--- src/rtl/zircon_led_pwm_logic.sv ---
// LED output driver: shadowed configuration applied at PWM period boundaries,
// with static, PWM, blink and breathe modes per enabled channel.
module zircon_led_pwm_logic #(
  parameter int LED_NUM       = 8,
  parameter int PWM_BITS      = 8,
  parameter int PRESC         = 16,
  parameter int BLINK_PERIODS = 64,
  parameter bit ACTIVE_LOW    = 1'b1
) (
  input  logic                csi_clk,
  input  logic                rsi_reset_n,
  input  logic [LED_NUM-1:0]  led_data,
  input  logic [PWM_BITS-1:0] led_duty,
  input  logic [1:0]          led_mode,
  input  logic                led_control,
  output logic                led_pending,
  output logic                led_period,
  output logic [LED_NUM-1:0]  coe_led
);

  localparam int PRE_W = (PRESC > 1) ? $clog2(PRESC) : 1;
  localparam int BLK_W = (BLINK_PERIODS > 1) ? $clog2(BLINK_PERIODS) : 1;
  localparam logic [PRE_W-1:0]    PRE_LAST = PRE_W'(PRESC - 1);
  localparam logic [BLK_W-1:0]    BLK_LAST = BLK_W'(BLINK_PERIODS - 1);
  localparam logic [PWM_BITS-1:0] MAX      = {PWM_BITS{1'b1}};
  localparam logic [PWM_BITS-1:0] MAX_M1   = MAX - 1'b1;
  localparam logic [PWM_BITS-1:0] ONE      = PWM_BITS'(1);
  localparam logic [LED_NUM-1:0]  OFF_LVL  = {LED_NUM{ACTIVE_LOW}};

  localparam logic [1:0] MODE_STATIC  = 2'b00;
  localparam logic [1:0] MODE_PWM     = 2'b01;
  localparam logic [1:0] MODE_BLINK   = 2'b10;
  localparam logic [1:0] MODE_BREATHE = 2'b11;

  logic [PRE_W-1:0]    pre_cnt_q, pre_cnt_d;
  logic [PWM_BITS-1:0] pwm_cnt_q, pwm_cnt_d;
  logic [BLK_W-1:0]    blink_cnt_q, blink_cnt_d;
  logic                blink_phase_q, blink_phase_d;
  logic [PWM_BITS-1:0] breath_duty_q, breath_duty_d;
  logic                breath_up_q, breath_up_d;

  logic [LED_NUM-1:0]  sh_data_q, sh_data_d;
  logic [PWM_BITS-1:0] sh_duty_q, sh_duty_d;
  logic [1:0]          sh_mode_q, sh_mode_d;
  logic [LED_NUM-1:0]  act_data_q, act_data_d;
  logic [PWM_BITS-1:0] act_duty_q, act_duty_d;
  logic [1:0]          act_mode_q, act_mode_d;

  logic                pending_q, pending_d;
  logic                period_q, period_d;
  logic [LED_NUM-1:0]  led_q, led_d;

  logic tick;
  logic period_end;
  logic apply;

  function automatic logic [LED_NUM-1:0] led_on(
    input logic [1:0]          mode,
    input logic [LED_NUM-1:0]  data,
    input logic [PWM_BITS-1:0] cnt,
    input logic [PWM_BITS-1:0] duty,
    input logic [PWM_BITS-1:0] bduty,
    input logic                phase
  );
    case (mode)
      MODE_STATIC: led_on = data;
      MODE_PWM:    led_on = (cnt < duty) ? data : '0;
      MODE_BLINK:  led_on = phase ? data : '0;
      default:     led_on = (cnt < bduty) ? data : '0;
    endcase
  endfunction

  always_comb begin
    tick       = (pre_cnt_q == PRE_LAST);
    period_end = tick && (pwm_cnt_q == MAX_M1);
    apply      = period_end && pending_q;

    pre_cnt_d = tick ? '0 : pre_cnt_q + 1'b1;

    pwm_cnt_d = pwm_cnt_q;
    if (tick) begin
      pwm_cnt_d = (pwm_cnt_q == MAX_M1) ? '0 : pwm_cnt_q + 1'b1;
    end

    blink_cnt_d   = blink_cnt_q;
    blink_phase_d = blink_phase_q;
    if (period_end) begin
      if (blink_cnt_q == BLK_LAST) begin
        blink_cnt_d   = '0;
        blink_phase_d = ~blink_phase_q;
      end else begin
        blink_cnt_d = blink_cnt_q + 1'b1;
      end
    end

    // A write in the same cycle as an apply lands in the shadow after the
    // old shadow has moved to active, so it stays pending.
    sh_data_d = sh_data_q;
    sh_duty_d = sh_duty_q;
    sh_mode_d = sh_mode_q;
    if (led_control) begin
      sh_data_d = led_data;
      sh_duty_d = led_duty;
      sh_mode_d = led_mode;
    end

    act_data_d = act_data_q;
    act_duty_d = act_duty_q;
    act_mode_d = act_mode_q;
    if (apply) begin
      act_data_d = sh_data_q;
      act_duty_d = sh_duty_q;
      act_mode_d = sh_mode_q;
    end

    pending_d = led_control ? 1'b1 : (apply ? 1'b0 : pending_q);
    period_d  = period_end;

    // Triangle wave: endpoints are each held for exactly one period.
    breath_duty_d = breath_duty_q;
    breath_up_d   = breath_up_q;
    if (apply && (sh_mode_q == MODE_BREATHE) && (act_mode_q != MODE_BREATHE)) begin
      breath_duty_d = '0;
      breath_up_d   = 1'b1;
    end else if (period_end && (act_mode_q == MODE_BREATHE)) begin
      if (breath_up_q) begin
        breath_duty_d = breath_duty_q + 1'b1;
        if (breath_duty_q == MAX_M1) breath_up_d = 1'b0;
      end else begin
        breath_duty_d = breath_duty_q - 1'b1;
        if (breath_duty_q == ONE) breath_up_d = 1'b1;
      end
    end

    led_d = led_on(act_mode_q, act_data_q, pwm_cnt_q, act_duty_q,
                   breath_duty_q, blink_phase_q) ^ OFF_LVL;
  end

  always_ff @(posedge csi_clk) begin
    if (!rsi_reset_n) begin
      pre_cnt_q     <= '0;
      pwm_cnt_q     <= '0;
      blink_cnt_q   <= '0;
      blink_phase_q <= 1'b0;
      breath_duty_q <= '0;
      breath_up_q   <= 1'b1;
      sh_data_q     <= '0;
      sh_duty_q     <= '0;
      sh_mode_q     <= MODE_STATIC;
      act_data_q    <= '0;
      act_duty_q    <= '0;
      act_mode_q    <= MODE_STATIC;
      pending_q     <= 1'b0;
      period_q      <= 1'b0;
      led_q         <= OFF_LVL;
    end else begin
      pre_cnt_q     <= pre_cnt_d;
      pwm_cnt_q     <= pwm_cnt_d;
      blink_cnt_q   <= blink_cnt_d;
      blink_phase_q <= blink_phase_d;
      breath_duty_q <= breath_duty_d;
      breath_up_q   <= breath_up_d;
      sh_data_q     <= sh_data_d;
      sh_duty_q     <= sh_duty_d;
      sh_mode_q     <= sh_mode_d;
      act_data_q    <= act_data_d;
      act_duty_q    <= act_duty_d;
      act_mode_q    <= act_mode_d;
      pending_q     <= pending_d;
      period_q      <= period_d;
      led_q         <= led_d;
    end
  end

  assign led_pending = pending_q;
  assign led_period  = period_q;
  assign coe_led     = led_q;

endmodule

--- config.mk ---
export PLATFORM = asap7
export DESIGN_NAME = zircon_led_pwm_logic
export DESIGN_NICKNAME = d
export VERILOG_FILES = /design/src/rtl/zircon_led_pwm_logic.sv
export SDC_FILE = /design/constraint.sdc
export NUM_CORES = 1
export LEC_CHECK = 0
export BUFFER_PORTS_ARGS = -buffer_cell BUFx2_ASAP7_75t_R
export CAP_MARGIN = 20
export CORE_ASPECT_RATIO = 0.6
export CORE_UTILIZATION = 45
export CORNER = WC
export CTS_BUF_LIST = BUFx2_ASAP7_75t_R
export DETAILED_ROUTE_END_ITERATION = 8
export SYNTH_ARGS = -nofsm -noshare
export SYNTH_HDL_FRONTEND = slang
export SYNTH_SLANG_ARGS = --single-unit
export TNS_END_PERCENT = 100
--- constraint.sdc ---
# times in ps, capacitances in fF
create_clock -name csi_clk -period 769 [get_ports csi_clk]
set_clock_uncertainty 10 [all_clocks]
set_input_delay 38.45 -clock csi_clk [delete_from_list [all_inputs] [get_ports csi_clk]]
set_output_delay 38.45 -clock csi_clk [all_outputs]
set_load 5 [all_outputs]
# --- After elaboration in Yosys (flattened, before gate mapping) ---
# Cells that the tools add are included.
# W data, S select, Z words.
totals:
  reg_bits: 74
  out_inout_bits: 10
  word_cells: 57
op_classes:
  addsub: 5
  n_lt_le_gt_ge: 2
  eq_ne: 10
  mux: 12
  n_bitwise: 3
  reduce_logical: 10
ops:
  columns: ["operator", "count"]
  rows:
  - ["$mux W8", 5]
  - ["$pmux W8 S3", 1]
  - ["$add A8 B1 Y8 const B", 2]
  - ["$eq A8 B8 Y1 const B", 2]
  - ["$lt A8 B8 Y1", 2]
  - ["$eq A8 B1 Y1 const B", 1]
  - ["$not A8 Y8", 1]
  - ["$sub A8 B1 Y8 const B", 1]
  - ["$add A6 B1 Y6 const B", 1]
  - ["$eq A2 B2 Y1 const B", 3]
  - ["$eq A6 B6 Y1 const B", 1]
  - ["$mux W6", 1]
  - ["$logic_and A1 B1 Y1", 5]
  - ["$mux W1", 5]
  - ["$add A4 B1 Y4 const B", 1]
  - ["$eq A4 B4 Y1 const B", 1]
  - ["$reduce_or A2 Y1", 2]
  - ["$eq A2 B1 Y1 const B", 1]
  - ["$logic_not A2 Y1", 1]
  - ["$ne A2 B2 Y1 const B", 1]
  - ["$not A1 Y1", 2]
  - ["$reduce_and A2 Y1", 1]
  - ["$reduce_bool A2 Y1", 1]

# --- Logic depth before layout (Yosys ltp) ---
# Gate-level depths: netlist of run 1.
depth:
  word_depth: 6
  ltp_mapped: 10
  mapped_depth_nobuf: 5

# --- Least setup slack after synthesis of run 1 ---
# Ideal clock, no wire load.
synth_timing:
  kind: "reg2reg"
  startpoint: "reg pre_cnt_q[0]"
  endpoint: "reg act_duty_q[6]"
  setup_ps: 27.3
  arrival_ps: 473.1
  required_time_ps: 731.7
  setup_slack_ps: 258.6
  stages_incl_launch_ff: 10
  synth_period_minus_slack_ps: 510.4
  cell_sequence: "DFFHQNx1 > OR4x1 > OR4x1 > BUFx6f > OR2x2 > BUFx6f > BUFx6f > NAND2x1 > OA211x2 > BUFx3"
synth_via:
  elab_chain_cells: 3
synth_rtl:
  columns: ["item", "line_no", "text"]
  rows:
  - ["start: declaration", "35", "logic [PRE_W-1:0] pre_cnt_q, pre_cnt_d;"]
  - ["start signal: assignment", "157", "pre_cnt_q <= pre_cnt_d;"]
  - ["$eq A4 B4 Y1", "74", "tick = (pre_cnt_q == PRE_LAST);"]
  - ["$logic_and A1 B1 Y1", "75", "period_end = tick && (pwm_cnt_q == MAX_M1);"]
  - ["$logic_and A1 B1 Y1", "76", "apply = period_end && pending_q;"]
  - ["end signal: assignment", "167", "act_duty_q <= act_duty_d;"]
  - ["end: declaration", "46", "logic [PWM_BITS-1:0] act_duty_q, act_duty_d;"]
# No other way between the ends.
# A chain may end at the register's enable or synchronous reset.

# --- Worst setup path after layout of run 1 ---
layout_timing:
  startpoint: "reg pre_cnt_q[0]"
  endpoint: "reg breath_up_q"
layout_via:
  elab_chain_cells: 6
layout_rtl:
  columns: ["item", "line_no", "text"]
  rows:
  - ["$eq A4 B4 Y1 *", "74", null]
  - ["$logic_and A1 B1 Y1 *", "75", null]
  - ["$logic_and A1 B1 Y1", "76", null]
  - ["$logic_and A1 B1 Y1 (2 in series)", "122", "if (apply && (sh_mode_q == MODE_BREATHE) && (act_mode_q != MODE_BREATHE)) begin"]
  - ["$reduce_or A2 Y1 (no source line)", null, null]
  - ["end signal: assignment", "162", "breath_up_q <= breath_up_d;"]
  - ["end: declaration", "40", "logic breath_up_q, breath_up_d;"]
# Every way passes the cells marked *; elsewhere a longest branch is shown, timed or not.

==> results.yml, run 1 <==
cells_and_area:
  nets: 437
  ff_latch_area_um2: 21.6
  count_of_filler_cells_inserted_in_the_layout: 570
  layout-area-overhead-vs-synth_pct: 3.17
  multi_input_combinational_cell_area_um2: 23.4
  n_antenna_cell: 0
  layout.cells.non_filler: 480
  post-route-util: 0.482
  final_layout_size_suffix_gt1_frac: 0.369
clock_network:
  cts.clk_slew.worst_paths_ps: 58
  clock_latency_ps: 99
  post_cts_sizing_count: 0
  cts_hold_buffers: 18
  cts_buffers: 9
  cts_buffer_depth: 2
  clock-sinks: 74
  cts_root_buffer: "BUFx2_ASAP7_75t_R"
  post_cts.repair.setup_buffers: 0
  cts.htree.levels: 3
  cts_tree: "done"
critical_path:
  arrival_ps: 658
  critical-path-max-stage-delay_ps: 127
  crit_top_cell: "OR4x1_ASAP7_75t_R"
  timing.critical_path.to_type: "flop"
  setup.worst_path.start_class: "flop"
  cell_chain_critical_path: "OR4x1 -> OR4x1 -> OR2x2 -> OA21x2 -> NAND2x1"
  critPathSlowestCell: "OR2x2_ASAP7_75t_R"
  critPathKind: "reg2reg"
  cp_max_fo: 37
  worst_ep_required_time_ps: 833
routing:
  drt.antenna.violating_nets: 0
  drc: 0
  detailroute.via_count: 3252
  detail_route.wirelength_um: 801
  route.detailed.wl_per_inst_um: 1.67
  detailedRoute.firstIterationViolations: 115
  firstDrtPassIters: 3
  viasPerCell: 6.78
power:
  comb_power_share: 0.073
  p_total_mw: 0.145
  p_per_area_mw_per_mm2: 2690
  power.net_switching_mw: 0.0369
  p_leak_nw: 672
  power.share.clock: 0.295
  worst_ir_drop_vdd_v: 0.00101
  switching_share: 0.254
  share_seq_of_total_power: 0.632
  internal_power_mw: 0.108
synthesis:
  cells_after_synth: 413
  yosysUniqueCellTypes: 29
  syn-num-nets: 434
  seq_area_frac_synth: 0.411
  yosys_warnings: 1
  post_synth.cell_area_avg_um2: 0.127
  async_reset_ff_frac: 0
  synth.largest_area_cell: "DFFHQNx1_ASAP7_75t_R"
  yosys_most_used_dff: "DFFHQNx1_ASAP7_75t_R"
  synth_area_leaders: "DFFHQNx1_ASAP7_75t_R 41%, OA211x2_ASAP7_75t_R 8.7%, NAND2x1_ASAP7_75t_R 8.2%"
  synthMostInstantiatedCell: "DFFHQNx1_ASAP7_75t_R"
  netlist_area_um2: 52.5
  synthDominantCellAreaShare: 0.411
  synth_top_cells_by_count: "74 x DFFHQNx1_ASAP7_75t_R, 62 x INVx1_ASAP7_75t_R, 49 x NAND2x1_ASAP7_75t_R"
  synth_seq_cells: 74
floorplanning:
  floorplan.initialDensity: 0.467
  io_pins: 31
  design.core.area_um2: 112
  die_h_um: 10.4
  floorplan.die.width_um: 15.9
  floorplan.die_area_um2: 165
  core.rowCount: 30
timing:
  grt_setup_unrepaired: "no"
  finalMaxSlewViolations: 0
  timing.final.setup_violations: 0
  tns_ps: 0
  final_hold_viol_count: 0
  final.hold.worst_slack_ps: 9.08
  timing.final.crit_share: 0.773
  finalWorstPathRequiredPeriod_ps: 594
  fmax_ghz: 1.68
  worst_pin_slew_ps: 243
  timing.slew.headroom: 0.240
flow_run:
  max_cap_violations: 0
place:
  buffer_ports.inserted: 30
  detailedPlacementHpwl_um: 557
  gp_congestion: 0.549
  placed_cells: 447
hold_path:
  hold_class: "in2reg"
global_route:
  first_pass_grt_wire_length_mm: 1.33
  global_route.overflow_total: 0
  global_route.usage.total: 0.0624
  maximum_number_of_pins_on_one_net_before_global_route_repair: 38
  grt_pass1_vias: 2928
outcome:
  status: "completed"
[per-layer routing]
layer | global-route usage | routed length (um)
M7 | 0 | 0
M6 | 0 | 0
M3 | 0.0961 | 314
M2 | 0.165 | 402
M5 | 0.0210 | 25
M4 | 0.0284 | 58
[layout by cell type, fill, tap and decap left out, drive strengths merged, types with 3 or more instances in the layout]
| master | count |
|---|---|
| XNOR2 | 9 |
| OR2 | 8 |
| AO22 | 5 |
| DFFHQN | 74 |
| NAND2 | 49 |
| OR4 | 15 |
| NAND3 | 3 |
| AO21 | 10 |
| AND4 | 3 |
| BUF | 58 |
| XOR2 | 8 |
| INV | 68 |
| AND3 | 15 |
| NOR2 | 4 |
| OR3 | 12 |
| OR5 | 6 |
| AND2 | 17 |
| OA21 | 4 |
| OAI21 | 5 |
| OA211 | 39 |
[layout make-up]
class / count / share of cell area
clock buffers: 9 / 0.0121
clock inverters: 6 / 0.00808
inverters: 62 / 0.0501
multi-input cells: 220 / 0.433
flip-flops and latches: 74 / 0.399
well taps: 60 / 0.0323
repair buffers: 49 / 0.0660
[state kept, by name (all words and copies together), names as in the netlist, 4 cells and up]
signal	count
act_duty_q	8
act_data_q	8
pre_cnt_q	4
blink_cnt_q	6
sh_data_q	8
pwm_cnt_q	8
coe_led	8
breath_duty_q	8
sh_duty_q	8
[logic make-up (layout without fill, tap and decap cells)]
family,after synthesis,after routing,synth area share
and+or+nand+nor,133,133,0.235
buffers and inverters,119,126,0.142
DFF,74,74,0.411
AOI/OAI and AO/OA,70,70,0.160
xor gates and xnor gates,17,17,0.0520
[metrics by stage]
stage / setup slack [ps] / instance area [um2]
6_report: 175 / 54.1
5_1_grt: 153 / 54.1
4_1_cts: 180 / 54.1
3_5_place_dp: 193 / 51.7
3_3_place_gp: 201 / 51.7
2_1_floorplan: 259 / 52.5
[power by group through the flow]
stage	clock (mW)	combinational (mW)	sequential, mW
final	0.0430	0.0106	0.0919
after global routing	0.0465	0.0112	0.0921
after CTS	0.0442	0.0106	0.0919
after detailed placement	0	0.00934	0.0957
after global placement	0	0.00935	0.0957
after floorplan	0	0.00896	0.0956
[path summary, 6_finish.rpt]
kind / startpoint / end / slack (ps) / cells after the start
worst max register to register: pre_cnt_q[0] / breath_up_q / 175 / 5
worst max-delay path: pre_cnt_q[0] / breath_up_q / 175 / 5
worst min register to register: blink_cnt_q[5] / blink_cnt_q[5] / 87 / 2
worst min-delay path: led_mode[0] / sh_mode_q[0] / 9 / 4
[worst max-delay path: cells and delay by family, from the launching register on]
| family | cells | cell delay [ps] |
|---|---|---|
| AND/OR/NAND/NOR | 4 | 353 |
| AO/OA/AOI/OAI | 1 | 81 |
| flip-flops | 1 | 113 |
Power figures use the tool's default switching activity.
==> run 2, diff against run 1 <==
Clock period 769 ps to 580 ps, I/O delays scaled along.
==> results.yml, run 2 (synthesis results as in run 1) <==
clock_network:
  cts_buffers: 9
  cts.clk_slew.worst_paths_ps: 58
  cts.htree.levels: 3
  post_cts.repair.setup_buffers: 0
  clock_latency_ps: 98
  cts_root_buffer: "BUFx2_ASAP7_75t_R"
  cts_buffer_depth: 2
  clock-sinks: 74
  cts_tree: "done"
global_route:
  global_route.usage.total: 0.0628
  grt_pass1_vias: 2920
  global_route.overflow_total: 0
  maximum_number_of_pins_on_one_net_before_global_route_repair: 40
  top_usage_layer: "M2"
  use_m2: 0.167
  first_pass_grt_wire_length_mm: 1.32
  grtUsagem4: 0.0284
  grt_util_m3: 0.0950
timing:
  worst_pin_slew_ps: 229
  timing.final.crit_share: 0.892
  timing.slew.headroom: 0.283
  final_hold_viol_count: 0
  timing.final.setup_violations: 0
  tns_ps: 0
  finalMaxSlewViolations: 0
  fmax_ghz: 1.93
  grt_setup_unrepaired: "no"
  finalWorstPathRequiredPeriod_ps: 517
  setup_ws_ps: 62.8
flow_run:
  max_cap_violations: 0
place:
  detailedPlacementHpwl_um: 566
  buffer_ports.inserted: 30
  gp_congestion: 0.543
  post-place-ws_ps: 69.3
floorplanning:
  die_h_um: 10.4
  io_pins: 31
  floorplan.die_area_um2: 165
  design.core.area_um2: 112
  floorplan.die.width_um: 15.9
  core.rowCount: 30
  floorplan.initialDensity: 0.467
routing:
  detail_route.wirelength_um: 806
  route.detailed.wl_per_inst_um: 1.64
  detail_route.wirelength.m2_um: 404
  drt.antenna.violating_nets: 0
  detailedRoute.firstIterationViolations: 73
  drc: 0
  detailroute.via_count: 3242
  firstDrtPassIters: 3
  m4_wire_length_um: 55
  m3_wirelength_um: 315
  viasPerCell: 6.60
critical_path:
  critPathKind: "reg2reg"
  worst-path-buf-inv: 1
  path_delay_family: "simple AND/OR/NAND/NOR gates"
  setup.worst_path.start_class: "flop"
  timing.critical_path.to_type: "flop"
  r2r_slack_ps: 63
  worst_ep_required_time_ps: 644
  arrival_ps: 581
  crit_top_cell: "OR4x1_ASAP7_75t_R"
  cell_chain_critical_path: "OR4x1 -> OR4x1 -> OR2x2 -> BUFx6f -> NAND2x1 -> OA211x2"
  critPathSlowestCell: "DFFHQNx1_ASAP7_75t_R"
  critical-path-max-stage-delay_ps: 112
  cp_max_fo: 22
cells_and_area:
  nets: 448
  final_layout_size_suffix_gt1_frac: 0.385
  final_cell_mix: "74 x DFFHQNx1_ASAP7_75t_R, 68 x BUFx2_ASAP7_75t_R, 62 x INVx1_ASAP7_75t_R, 49 x NAND2x1_ASAP7_75t_R, 39 x OA211x2_ASAP7_75t_R"
  n_antenna_cell: 0
  layout.cells.most_common: "DFFHQNx1_ASAP7_75t_R"
  layout-area-overhead-vs-synth_pct: 4.81
hold_path:
  hold_class: "in2reg"
power:
  p_per_area_mw_per_mm2: 3490
  worst_ir_drop_vdd_v: 0.00109
  p_leak_nw: 690
outcome:
  status: "completed"
==> run 2: changes by cell type in the layout (fill, tap and decap cells not counted), sizes merged <==
cell,change
BUF,+11
==> run 2: worst paths after layout <==
| kind | start | end | cells past startpoint |
|---|---|---|---|
| worst max register to register | pre_cnt_q[0] | act_data_q[2] | 6 |
| worst min register to register | blink_cnt_q[5] | blink_cnt_q[5] | 2 |
| worst max-delay path | pre_cnt_q[0] | act_data_q[2] | 6 |
| worst min-delay path | led_duty[2] | sh_duty_q[2] | 5 |
==> run 2: power by group <==
| group | internal, mW | switching [mW] | leakage (nW) |
|---|---|---|---|
| Clock | 0.0155 | 0.0406 | 14.5 |
| Sequential | 0.120 | 0.00109 | 200 |
| Combinational | 0.00719 | 0.00661 | 475 |
==> run 2: what timing repair did <==
item / CTS / global route
resized for setup: 0 / 0
endpoints found under the hold margin: 28 / 1
hold buffers: 21 / 1
==> run 2: tightest hold or removal path: stages <==
cell and delay (ps):
BUFx2_ASAP7_75t_R 23, BUFx2_ASAP7_75t_R 26, INVx1_ASAP7_75t_R 11, NAND2x1_ASAP7_75t_R 10
OA211x2_ASAP7_75t_R 51
==> run 2: final cells by class <==
class / count / area, um2
clock buffer: 9 / 0.656
inverter: 62 / 2.71
timing repair buffer: 60 / 4.45
multi-input combinational: 220 / 23.4
sequential: 74 / 21.6
clock inverter: 6 / 0.423
tap: 60 / 1.75
fill: 598 / 57.4
==> run 2: per-layer routing <==
layer  share of wire  vias to the layer above
M1                 -                     1363
M2              0.50                     1727
M3              0.39                      122
M4             0.068                       30
M5             0.036                        0
M6                 0                        0
M7                 0                        -
==> run 2: per-stage QoR <==
step,instance area [um2],cells,power [mW],util,hold WS (ps)
floorplan,52.5,413,0.138,-,29.9
global placement,52.3,454,0.139,0.465,78.5
detailed placement,52.3,454,0.139,0.465,79.1
CTS,54.9,490,0.194,0.489,6.34
global route,55.0,491,0.198,0.489,3.03
finish,55.0,491,0.192,0.489,12.9
